`src/rtl/instr_sequencer.sv`:
```
// Fetch/load/execute sequencer for the 4-bit lab processor: owns PC, IR and the
// retired-instruction counter, and steps a 1-cycle-latency instruction ROM.
module instr_sequencer #(
  parameter int PC_W  = 4,
  parameter int IR_W  = 8,
  parameter int CNT_W = 8
) (
  input  logic             clk,
  input  logic             rst,
  input  logic             run,
  input  logic             step,
  input  logic [IR_W-1:0]  rom_data,
  input  logic             clk_dis,
  input  logic             jump_en,
  output logic [PC_W-1:0]  rom_addr,
  output logic [3:0]       opcode,
  output logic [IR_W-1:0]  ir,
  output logic             exec_en,
  output logic             busy,
  output logic             halted,
  output logic [CNT_W-1:0] instr_cnt
);

  typedef enum logic [2:0] {
    IDLE  = 3'd0,
    FETCH = 3'd1,
    LOAD  = 3'd2,
    EXEC  = 3'd3,
    HALT  = 3'd4
  } state_t;

  state_t           state_q, state_d;
  logic [PC_W-1:0]  pc_q, pc_d;
  logic [IR_W-1:0]  ir_q, ir_d;
  logic [CNT_W-1:0] cnt_q, cnt_d;
  logic             step_q, step_d;

  function automatic logic [CNT_W-1:0] sat_inc(input logic [CNT_W-1:0] v);
    if (&v) return v;
    return v + CNT_W'(1);
  endfunction

  always_ff @(posedge clk or posedge rst) begin
    if (rst) begin
      state_q <= IDLE;
      pc_q    <= '0;
      ir_q    <= '0;
      cnt_q   <= '0;
      step_q  <= 1'b0;
    end else begin
      state_q <= state_d;
      pc_q    <= pc_d;
      ir_q    <= ir_d;
      cnt_q   <= cnt_d;
      step_q  <= step_d;
    end
  end

  always_comb begin
    state_d = state_q;
    pc_d    = pc_q;
    ir_d    = ir_q;
    cnt_d   = cnt_q;
    step_d  = step_q;
    case (state_q)
      IDLE: begin
        // run wins over step, so a simultaneous step never limits a run to one instruction
        if (run) begin
          state_d = FETCH;
          step_d  = 1'b0;
        end else if (step) begin
          state_d = FETCH;
          step_d  = 1'b1;
        end
      end
      FETCH: state_d = LOAD;
      LOAD: begin
        ir_d    = rom_data;
        state_d = EXEC;
      end
      EXEC: begin
        cnt_d = sat_inc(cnt_q);
        if (clk_dis) begin
          state_d = HALT;
        end else begin
          if (jump_en) pc_d = ir_q[PC_W-1:0];
          else         pc_d = pc_q + PC_W'(1);
          if (run && !step_q) begin
            state_d = FETCH;
          end else begin
            state_d = IDLE;
            step_d  = 1'b0;
          end
        end
      end
      HALT:    state_d = HALT;
      default: state_d = IDLE;
    endcase
  end

  assign rom_addr  = pc_q;
  assign ir        = ir_q;
  assign opcode    = ir_q[IR_W-1:IR_W-4];
  assign instr_cnt = cnt_q;
  assign exec_en   = (state_q == EXEC);
  assign busy      = (state_q == FETCH) || (state_q == LOAD) || (state_q == EXEC);
  assign halted    = (state_q == HALT);

endmodule
```
`config.mk`:
```
export PLATFORM = ihp-sg13g2
export DESIGN_NAME = instr_sequencer
export DESIGN_NICKNAME = d
export VERILOG_FILES = /design/src/rtl/instr_sequencer.sv
export SDC_FILE = /design/constraint.sdc
export NUM_CORES = 1
export LEC_CHECK = 0
export ABC_CLOCK_PERIOD_IN_PS = 1200
export BUFFER_PORTS_ARGS = -buffer_cell sg13g2_buf_2
export CAP_MARGIN = 20
export CORE_MARGIN = 17
export CORE_UTILIZATION = 50
export DETAILED_ROUTE_END_ITERATION = 8
export GPL_ROUTABILITY_DRIVEN = 0
export PLACE_DENSITY = 0.91
export SLEW_MARGIN = 40
export SYNTH_ARGS = -nofsm -noshare
export SYNTH_HDL_FRONTEND = slang
export SYNTH_SLANG_ARGS = --single-unit
```
`constraint.sdc`:
```
create_clock -name clk -period 1.2 [get_ports clk]
set_input_delay 0.24 -clock clk [delete_from_list [all_inputs] [get_ports clk]]
set_output_delay 0.24 -clock clk [all_outputs]
set_load 0.01 [all_outputs]
```
== Word level (Yosys, flattened, before mapping) ==
Index checks and enable logic that the tools add are counted.
Widths: inputs -> output; s select.
Word-level totals
  register bits: 24
  output and inout port bits: 27
  input port bits: 14
Cells by class
  equality and inequality tests: 8
  add/subtract/negate cells: 2
  bitwise gates (word level): 1
  reductions and logical operators: 10
  mux-type cells: 14
Operators by type and width (number)
  $pmux 3 s5: 1
  $mux 3: 3
  $add 8x1->8 const B: 1
  $mux 8: 1
  $reduce_and 8->1: 1
  $mux 1: 7
  $eq 3x2->1 const B: 2
  $ne 2x2->1 const B: 3
  $add 4x1->4 const B: 1
  $mux 4: 1
  $reduce_and 2->1: 2
  $reduce_and 4->1: 1
  $eq 3x1->1 const B: 1
  $eq 3x3->1 const B: 1
  $logic_not 3->1: 1
  $ne 3x3->1 const B: 1
  $logic_or 1x1->1: 2
  $pmux 1 s2: 1
  $reduce_bool 2->1: 1
  $logic_and 1x1->1: 1
  $logic_not 1->1: 1
  $not 1->1: 1

== Logic depth before layout (Yosys ltp) ==
Gate-level depths: netlist (run 1).
  depth in word-level cells: 5
  mapped depth: 5
  depth with buffers taken out: 4

== Worst setup path after synthesis (run 1) ==
Ideal clock, no wire load.
  kind: register to register
  from: register state_q[1]
  to: register cnt_q[6] (netlist: instr_cnt[6])
  required time: 1.078 ns
  arrival: 0.817 ns
  cell stages (with the launch flop): 6
  period minus slack after synthesis: 0.939 ns
  buffers on the path: 1
  setup slack: 0.261 ns
  path through: dfrbpq_1 nand3b_1 buf_2 nor2_2 and3_1 mux2_1
Between the ends
  word-level cells in the longest chain between the ends: 2
Ends and longest elaborated chain
  start, declared: line 32  | state_t state_q, state_d;
  start signal, assigned: line 51  | state_q <= state_d;
  $eq 3x2->1: line 65  | case (state_q)
  $reduce_and 2->1 (no source line)
  end signal, assigned: line 54  | cnt_q <= cnt_d;
  end, declared: line 35  | logic [CNT_W-1:0] cnt_q, cnt_d;
No other way between the ends.
A chain may end at the register's enable or synchronous reset.

== Worst setup path in the final report (run 1) ==
  from: register state_q[0]
  to: output port exec_en
Between the ends
  word-level cells in the longest chain between the ends: 1
Ends and longest elaborated chain
  $eq 3x2->1: line 105  | assign exec_en = (state_q == EXEC);
  end, declared: line 18  | output logic exec_en,
No other way between the ends.

==> results of run 1 <==
kinds of logic (layout without fill, tap and decap cells):
logic type | Yosys count | in the layout
compound gates | 24 | 24
xor+xnor | 1 | 1
buf+inv | 13 | 60
flops | 24 | 24
mux | 9 | 9
simple gates | 39 | 39
final cells by class:
cell class	count	area (sq um)
Clock buffer	5	45.4
Fill cell	199	1380
Inverter	7	38.1
Multi-Input combinational cell	73	777
Sequential cell	24	1180
Timing Repair Buffer	48	421
worst paths after layout:
check                                        from                        to  slack (ns)  depth (start not counted)
max                        state_q[0]$_DFFE_PP0P_                   exec_en        0.11                          3
min                                   rom_data[3]         ir[3]$_DFFE_PP0P_        0.23                          2
max reg2reg                state_q[0]$_DFFE_PP0P_  instr_cnt[6]$_DFFE_PP0P_        0.12                          5
min reg2reg                state_q[2]$_DFFE_PP0P_    state_q[1]$_DFFE_PP0P_        0.32                          1
max in group asynchronous                     rst         ir[1]$_DFFE_PP0P_        0.61                          3
min in group asynchronous                     rst  instr_cnt[6]$_DFFE_PP0P_        0.29                          2
cells in the final DEF, fill, tap and decap left out, drive strengths merged:
| cell | n |
|---|---|
| xnor2 | 1 |
| a22oi | 2 |
| and4 | 2 |
| and3 | 1 |
| nor2b | 2 |
| nor2 | 12 |
| nand3b | 1 |
| nand2 | 4 |
| or2 | 1 |
| or3 | 1 |
| a21o | 3 |
| nand4 | 1 |
| buf | 53 |
| and2 | 1 |
| o21ai | 7 |
| a21oi | 12 |
| nand3 | 3 |
| inv | 7 |
| nand2b | 7 |
| mux2 | 9 |
| nor3 | 3 |
| dfrbpq | 24 |
power by group through the flow:
stage	Combinational (uW)	Clock, uW	Sequential (uW)
final	994	239	1770
after global routing	1090	277	1810
after CTS	1000	245	1770
after detailed placement	1000	0	1790
after global placement	957	0	1760
after floorplan	525	0	1800
registers in the layout, summed over array words and instances (netlist names):
name / count
ir: 8
rom_addr: 4
instr_cnt: 8
state_q: 3
step_q: 1
metrics by stage:
step	hold WS (ns)	worst slack (ns)	util	std cells
3_5_place_dp	0.299	0.174	0.627	151
6_report	0.233	0.112	0.641	157
2_1_floorplan	0.274	0.261	-	110
5_1_grt	0.208	0.0241	0.641	157
4_1_cts	0.226	0.0712	0.639	156
3_3_place_gp	0.283	0.219	0.627	151
layer usage:
layer,vias to the layer above,global-route usage
Metal1,487,-
Metal2,450,0.170
Metal3,27,0.0898
Metal4,0,0.00209
Metal5,-,0
worst register-to-register path, stage by stage (launching register included):
cell and delay (ns):
dfrbpq_1 0.24, nand3b_1 0.20, buf_1 0.12, nor2_2 0.08, and3_1 0.16, mux2_1 0.16
repair_timing:
item | CTS | global route
gates resized for setup | 0 | 0
hold endpoints to repair | 0 | 0
endpoints found under the setup margin | 0 | 1
setup buffers | 0 | 1
==> reports/qor.txt, run 1 <==
vias in the first global route: 957
# IOs: 41
CP arrival: 0.85 ns
cell internal pwr: 2140 uW
count leader, synth: dfrbpq_1
Crit path required time: 0.96 ns
Vias/cell: 6.14
TritonCTS clock tree: built
Clk Tree Root Cell: buf_2
# Max-Cap Violations: 0
overall power: 3000 uW
Initial Util: 0.531
Setup Crit Path Kind: flop to primary output
mux share of post-synthesis cell area: 0.0802
H-tree Lvls: 2
Synth Area per Inst: 18.5 sq um
nets: 173
synth cell count leaders: dfrbpq_1, a21oi_1, nor2_1
Final Critical Period: 1.09 ns
crit path cell chain: nand3b_1 > inv_1 > buf_2
total wire length: 4080 um
DIE AREA: 0.00957 sq mm
Die H: 97.8 um
Largest delay share family, worst path: flip-flops
Syn Nets: 124
DR iter-0 viols: 130
Combinational Power Share: 0.331
Port Buffers: 40
CP Launch Type: flop
Synth top area share: 0.578
post-synthesis sequential area ratio: 0.578
worst skew pair latency: 0.20 ns
ys flop type: dfrbpq_1
Metal3 routed WL: 1670 um
P per Cell Area: 1220 mW/mm^2
Highest Signal Layer: Metal4
DRT antenna net count: 0
DP HPWL: 3350 um
largest family of logic cells by synthesized area: simple AND/OR/NAND/NOR gates
Die X: 97.8 um
Compound-Gate Fraction of Synth Area: 0.114
register bit total from synthesis: 24
Core Area: 0.00383 sq mm
first-pass GRT wire length: 6440 um
synth unique cells: 26
leakage: 0.0995 uW
relative max-transition margin: 0.904
post-DR wirelength/cell: 26.0 um
Tapcells: 0
Total GRT Usage: 0.0627
initial antenna violation count: 0
aggregate global routing overflow: 0
via count: 964
switching share of power: 0.286
Area Overhead vs Synth: 20.7%
share of total power in sequential cells: 0.589
final period utilization: 0.907
Metal4 WL post-DR: 122 um
Cell Area, Synth: 0.00204 sq mm
Mapped Cells: 110
Worst VDD drop: 12.9 mV
Fin Clk Skew: 0.00406 ns
number of remaining DRC errors: 0
final hold violations: 0
share of cells above drive strength 1: 0.312
Yosys top cell by area: dfrbpq_1
TritonRoute pass-1 iters: 4
largest net degree at the start of global routing: 9
clock buffer depth: 2
xor/xnor cell area share of the yosys netlist: 0.00713
crit-path max cell delay: 0.24 ns
worst min-delay path category: primary input to flop
# diodes: 0
count of pins over their slew limit: 0
sw power: 859 uW
Clock transition at path regs: 0.07 ns
RSZ-0062 raised after global routing: no
CTS Sinks: 24
final-report setup violation count: 0
Ys Warns: 1
Final Instance Area: 0.00246 sq mm
simple-gate share of the synthesized area: 0.180
Setup TNS: 0 ns
Buf/Inv on CP: 2
Num CTS Buffers: 5
DRT Metal2 WL: 2290 um
row count: 16
Slowest-stage cell, CP: dfrbpq_1
Max Clk Rate: 919 MHz
Crit. End Element: primary output
outcome: completed
top cells by area, synth: dfrbpq_1, mux2_1, a21oi_1
max-fanout violation count: 0
Worst-Margin Slew: 0.241 ns
CTS Hold Bufs: 0
Clk pwr share: 0.080
placed instance area: 0.00240 sq mm
crit-path max FO: 5
No activity file was read; power rests on OpenSTA's default activity.
==> run 2, diff against run 1 <==
- ABC_AREA: default -> 1
- CTS_CLUSTER_SIZE: default -> 5
- SKIP_CTS_REPAIR_TIMING: default -> 1
==> reports/qor.txt, run 2 <==
outcome: completed
Ys Warns: 1
Mapped Cells: 129
register area: 0.00118 sq mm
r2r startpoint: instr_cnt[0]$_DFFE_PP0P_
multi-input logic area: 787 sq um
RSZ-0062 raised after global routing: no
via count: 1052
count of pins over their slew limit: 0
R2R setup slack: 0.06 ns
share of cells above drive strength 1: 0.281
Fin Clk Skew: 0.000927 ns
crit-path max FO: 7
Syn Nets: 143
row count: 16
switching share of power: 0.289
sw power: 866 uW
Max Clk Rate: 880 MHz
Initial Util: 0.538
Synth Area per Inst: 16.2 sq um
TritonRoute pass-1 iters: 4
final period utilization: 0.947
post-DR wirelength/cell: 23.9 um
# IOs: 41
Cell Area, Synth: 0.00209 sq mm
worst skew pair latency: 0.19 ns
nets: 194
leakage: 0.0987 uW
aggregate global routing overflow: 0
worst min-delay path category: primary input to flop
Area Overhead vs Synth: 21.1%
relative max-transition margin: 0.884
Vias/cell: 5.91
hold path start: run
DR iter-0 viols: 54
Final Critical Period: 1.14 ns
Synth top area share: 0.562
max-fanout violation count: 0
ys flop type: dfrbpq_1
Yosys top cell by area: dfrbpq_1
commonest non-fill, non-tap cell in the layout: buf_2
final core occ: 0.652
number of fill cells in the layout: 201
Crit. End Element: flop
Setup Crit Path Kind: flop to flop
Tapcells: 0
Die H: 98.7 um
r2r endpoint: instr_cnt[3]$_DFFE_PP0P_
initial antenna violation count: 0
first-pass GRT wire length: 6460 um
TritonCTS clock tree: built
final-report setup violation count: 0
hold depth: 3
Clk pwr share: 0.079
Core Area: 0.00389 sq mm
P per Cell Area: 1180 mW/mm^2
# diodes: 0
CP Launch Type: flop
R2R depth: 7
register bit total from synthesis: 24
final hold violations: 0
Clock transition at path regs: 0.07 ns
Combinational Power Share: 0.347
synth unique cells: 19
Worst-Margin Slew: 0.292 ns
post-synthesis sequential area ratio: 0.562
most frequent cells in the layout: buf_2, nand2_1, dfrbpq_1
vias in the first global route: 986
Die X: 98.7 um
Worst Hold Endpoint: state_q[0]$_DFFE_PP0P_
Crit. Startpoint: instr_cnt[0]$_DFFE_PP0P_
H-tree Lvls: 2
hold_ws: 0.232 ns
count leader, synth: nand2_1
Num CTS Buffers: 5
number of remaining DRC errors: 0
CTS Sinks: 24
DP HPWL: 3490 um
cell internal pwr: 2130 uW
DRT antenna net count: 0
DIE AREA: 0.00974 sq mm
Port Buffers: 40
total wire length: 4260 um
share of total power in sequential cells: 0.574
# Max-Cap Violations: 0
Crit path required time: 1.28 ns
CP arrival: 1.21 ns
Worst VDD drop: 11.0 mV
top cells by area, synth: dfrbpq_1, nand2_1, mux2_1
clock buffer depth: 2
Clk Tree Root Cell: buf_2
synth cell count leaders: nand2_1, dfrbpq_1, inv_1
Total GRT Usage: 0.0634
largest net degree at the start of global routing: 9
[run 2: changes by cell type in the layout (fill, tap and decap cells not counted), sizes merged, moves of 2 or more]
| cell | change |
|---|---|
| nand2 | +25 |
| inv | +11 |
| nand3 | +6 |
| a21oi | -5 |
| nand2b | -5 |
| a21o | -3 |
| o21ai | -3 |
| and4 | -2 |
| nor2 | -2 |
| xor2 | +2 |
[run 2: layer usage]
metal	vias to the layer above	GRT usage	part of all wire	wire [um]
Metal2	463	0.187	0.58	2470
Metal1	532	-	-	-
Metal4	4	0.00716	0.079	338
Metal3	53	0.0747	0.34	1450
Metal5	-	0	0.00094	4
[run 2: metrics by stage]
step | area (sq um) | power (uW) | setup WS, ns | setup TNS, ns | std cells
detailed placement | 2460 | 2780 | 0.0797 | 0 | 170
global placement | 2460 | 2700 | 0.205 | 0 | 170
finish | 2540 | 3000 | 0.0638 | 0 | 178
CTS | 2510 | 3010 | -0.0126 | -0.0126 | 175
floorplan | 2090 | 2330 | 0.128 | 0 | 129
global route | 2540 | 3180 | 0.00616 | 0 | 178
[run 2: worst max-delay path by stage]
stage          depth (start not counted)                       end  slack, ns
3_3_place_gp                           7  instr_cnt[0]$_DFFE_PP0P_       0.21
3_5_place_dp                           7  instr_cnt[3]$_DFFE_PP0P_       0.08
5_1_grt                                7  instr_cnt[3]$_DFFE_PP0P_      0.006
6_report                               7  instr_cnt[3]$_DFFE_PP0P_       0.06
2_1_floorplan                          6  instr_cnt[5]$_DFFE_PP0P_       0.13
4_1_cts                                4                   exec_en      -0.01
[run 2: area by class of cell]
class / count / share of cell area
clock buffers: 5 / 0.0179
repair buffers: 49 / 0.170
multi-input cells: 82 / 0.310
flip-flops and latches: 24 / 0.464
inverters: 18 / 0.0386
[run 2: critical path: stages (launching register included)]
cell	delay, ns
dfrbpq_1	0.25
nand2_2	0.10
nor3_2	0.17
nand4_1	0.13
buf_1	0.17
nand2_2	0.09
nand2_1	0.07
nand2_1	0.04
[run 2: power by group through the flow]
stage                     combinational (uW)  sequential (uW)  clock (uW)
after global placement                   981             1720           0
final                                   1040             1720         238
after floorplan                          572             1760           0
after detailed placement                1040             1740           0
after CTS                               1050             1720         241
after global routing                    1160             1750         272
[run 2: cells by family (layout without fill, tap and decap cells)]
logic type,after synthesis,in the layout,share of synthesized area
AND/OR/NAND/NOR,58,58,0.226
XOR/XNOR,3,3,0.0208
flip-flops,24,24,0.562
multiplexers,8,8,0.0693
AO/OA/AOI/OAI,13,13,0.0580
buffers and inverters,23,72,0.0641
==> run 3, diff against run 2 <==
==> constraint.sdc (replaced) <==
create_clock -name clk -period 1.2 [get_ports clk]
set_input_delay 0.06 -clock clk [delete_from_list [all_inputs] [get_ports clk]]
set_output_delay 0.06 -clock clk [all_outputs]
set_load 0.01 [all_outputs]
==> reports/qor.txt, run 3 (synthesis results as in run 2) <==
worst min-delay path category: primary input to flop
TritonRoute pass-1 iters: 6
DR iter-0 viols: 130
Clk Tree Root Cell: buf_2
most frequent cells in the layout: buf_2, nand2_1, dfrbpq_1
initial antenna violation count: 0
Worst VDD drop: 11.0 mV
final hold violations: 0
clock buffer depth: 2
row count: 16
Port Buffers: 40
first-pass GRT wire length: 6290 um
Setup Crit Path Kind: flop to primary output
H-tree Lvls: 2
Tapcells: 0
R2R setup slack: 0.11 ns
Worst-Margin Slew: 0.320 ns
Core Area: 0.00389 sq mm
Crit. End Element: primary output
DIE AREA: 0.00974 sq mm
Metal3 routed WL: 1410 um
final core occ: 0.651
CP Launch Type: flop
Setup TNS: 0 ns
post-DR wirelength/cell: 24.1 um
hold depth: 3
Slowest-stage cell, CP: dfrbpq_1
TritonCTS clock tree: built
number of fill cells in the layout: 203
Die X: 98.7 um
Max Clk Rate: 903 MHz
Metal4 WL post-DR: 221 um
r2r endpoint: instr_cnt[6]$_DFFE_PP0P_
Highest Signal Layer: Metal5
Total GRT Usage: 0.0623
final-report setup violation count: 0
largest net degree at the start of global routing: 9
leakage: 0.0978 uW
Top cell by count, worst path: buf_1
Crit path required time: 1.14 ns
Fin Clk Skew: 0.00428 ns
Buf/Inv on CP: 3
fin cells: 178
crit path cell chain: nand2_1 > nor2_1 > buf_1 > buf_1 > buf_2
number of remaining DRC errors: 0
RSZ-0062 raised after global routing: no
Final Critical Period: 1.11 ns
Worst Hold Endpoint: state_q[0]$_DFFE_PP0P_
aggregate global routing overflow: 0
Die H: 98.7 um
CTS Sinks: 24
relative max-transition margin: 0.872
DRT antenna net count: 0
vias in the first global route: 948
worst skew pair latency: 0.20 ns
total wire length: 4290 um
Num CTS Buffers: 5
commonest non-fill, non-tap cell in the layout: buf_2
Area Overhead vs Synth: 21.0%
final period utilization: 0.923
crit-path max FO: 6
outcome: completed
crit-path max cell delay: 0.22 ns
max-fanout violation count: 0
# diodes: 0
# IOs: 41
R2R depth: 6
DRT Metal2 WL: 2620 um
Clock transition at path regs: 0.07 ns
Initial Util: 0.538
share of cells above drive strength 1: 0.275
hold path start: run
count of pins over their slew limit: 0
overall power: 3000 uW
DP HPWL: 3500 um
Largest delay share family, worst path: buffers and inverters
r2r startpoint: instr_cnt[0]$_DFFE_PP0P_
# Max-Cap Violations: 0
Vias/cell: 5.69
CP arrival: 1.05 ns
Cells after DPL: 170
via count: 1013
nets: 194
P per Cell Area: 1190 mW/mm^2
-- run 3: per-layer routing --
metal / up-vias / global-route usage
Metal5: - / 0
Metal4: 5 / 0
Metal3: 49 / 0.0793
Metal2: 427 / 0.183
Metal1: 532 / -
-- run 3: power breakdown --
group / switching [uW] / internal [uW]
registers: 182 / 1550
logic: 532 / 504
clock network: 156 / 83.5
-- run 3: layout make-up --
| cell class | instances | area (sq um) | area share |
|---|---|---|---|
| repair buffers | 49 | 430 | 0.170 |
| multi-input cells | 82 | 784 | 0.309 |
| flip-flops and latches | 24 | 1180 | 0.464 |
| inverters | 18 | 98.0 | 0.0387 |
| clock buffers | 5 | 45.4 | 0.0179 |
-- run 3: how the worst max path moves through the flow --
| stage | startpoint | cells after the start | to | slack (ns) |
|---|---|---|---|---|
| after detailed placement | instr_cnt[0]$_DFFE_PP0P_ | 7 | instr_cnt[1]$_DFFE_PP0P_ | 0.11 |
| after global routing | instr_cnt[0]$_DFFE_PP0P_ | 6 | instr_cnt[6]$_DFFE_PP0P_ | 0.01 |
| final | state_q[1]$_DFFE_PP0P_ | 5 | exec_en | 0.09 |
| after floorplan | instr_cnt[0]$_DFFE_PP0P_ | 6 | instr_cnt[5]$_DFFE_PP0P_ | 0.13 |
| after global placement | instr_cnt[0]$_DFFE_PP0P_ | 7 | instr_cnt[0]$_DFFE_PP0P_ | 0.21 |
| after CTS | instr_cnt[0]$_DFFE_PP0P_ | 7 | instr_cnt[1]$_DFFE_PP0P_ | 0.09 |
-- run 3: per-stage QoR --
step	hold slack (ns)	cell area, sq um	setup slack (ns)
floorplan	0.167	2090	0.128
global placement	0.243	2460	0.207
detailed placement	0.253	2460	0.114
CTS	0.0417	2510	0.0854
global route	0.0273	2530	0.0110
finish	0.0435	2530	0.0922
-- run 3: worst reg2reg max path, delay by kind of cell, from the launching register on --
kind / cells / stage delay, ns
AND/OR/NAND/NOR: 5 / 0.60
flip-flops: 1 / 0.25
buffers and inverters: 1 / 0.13
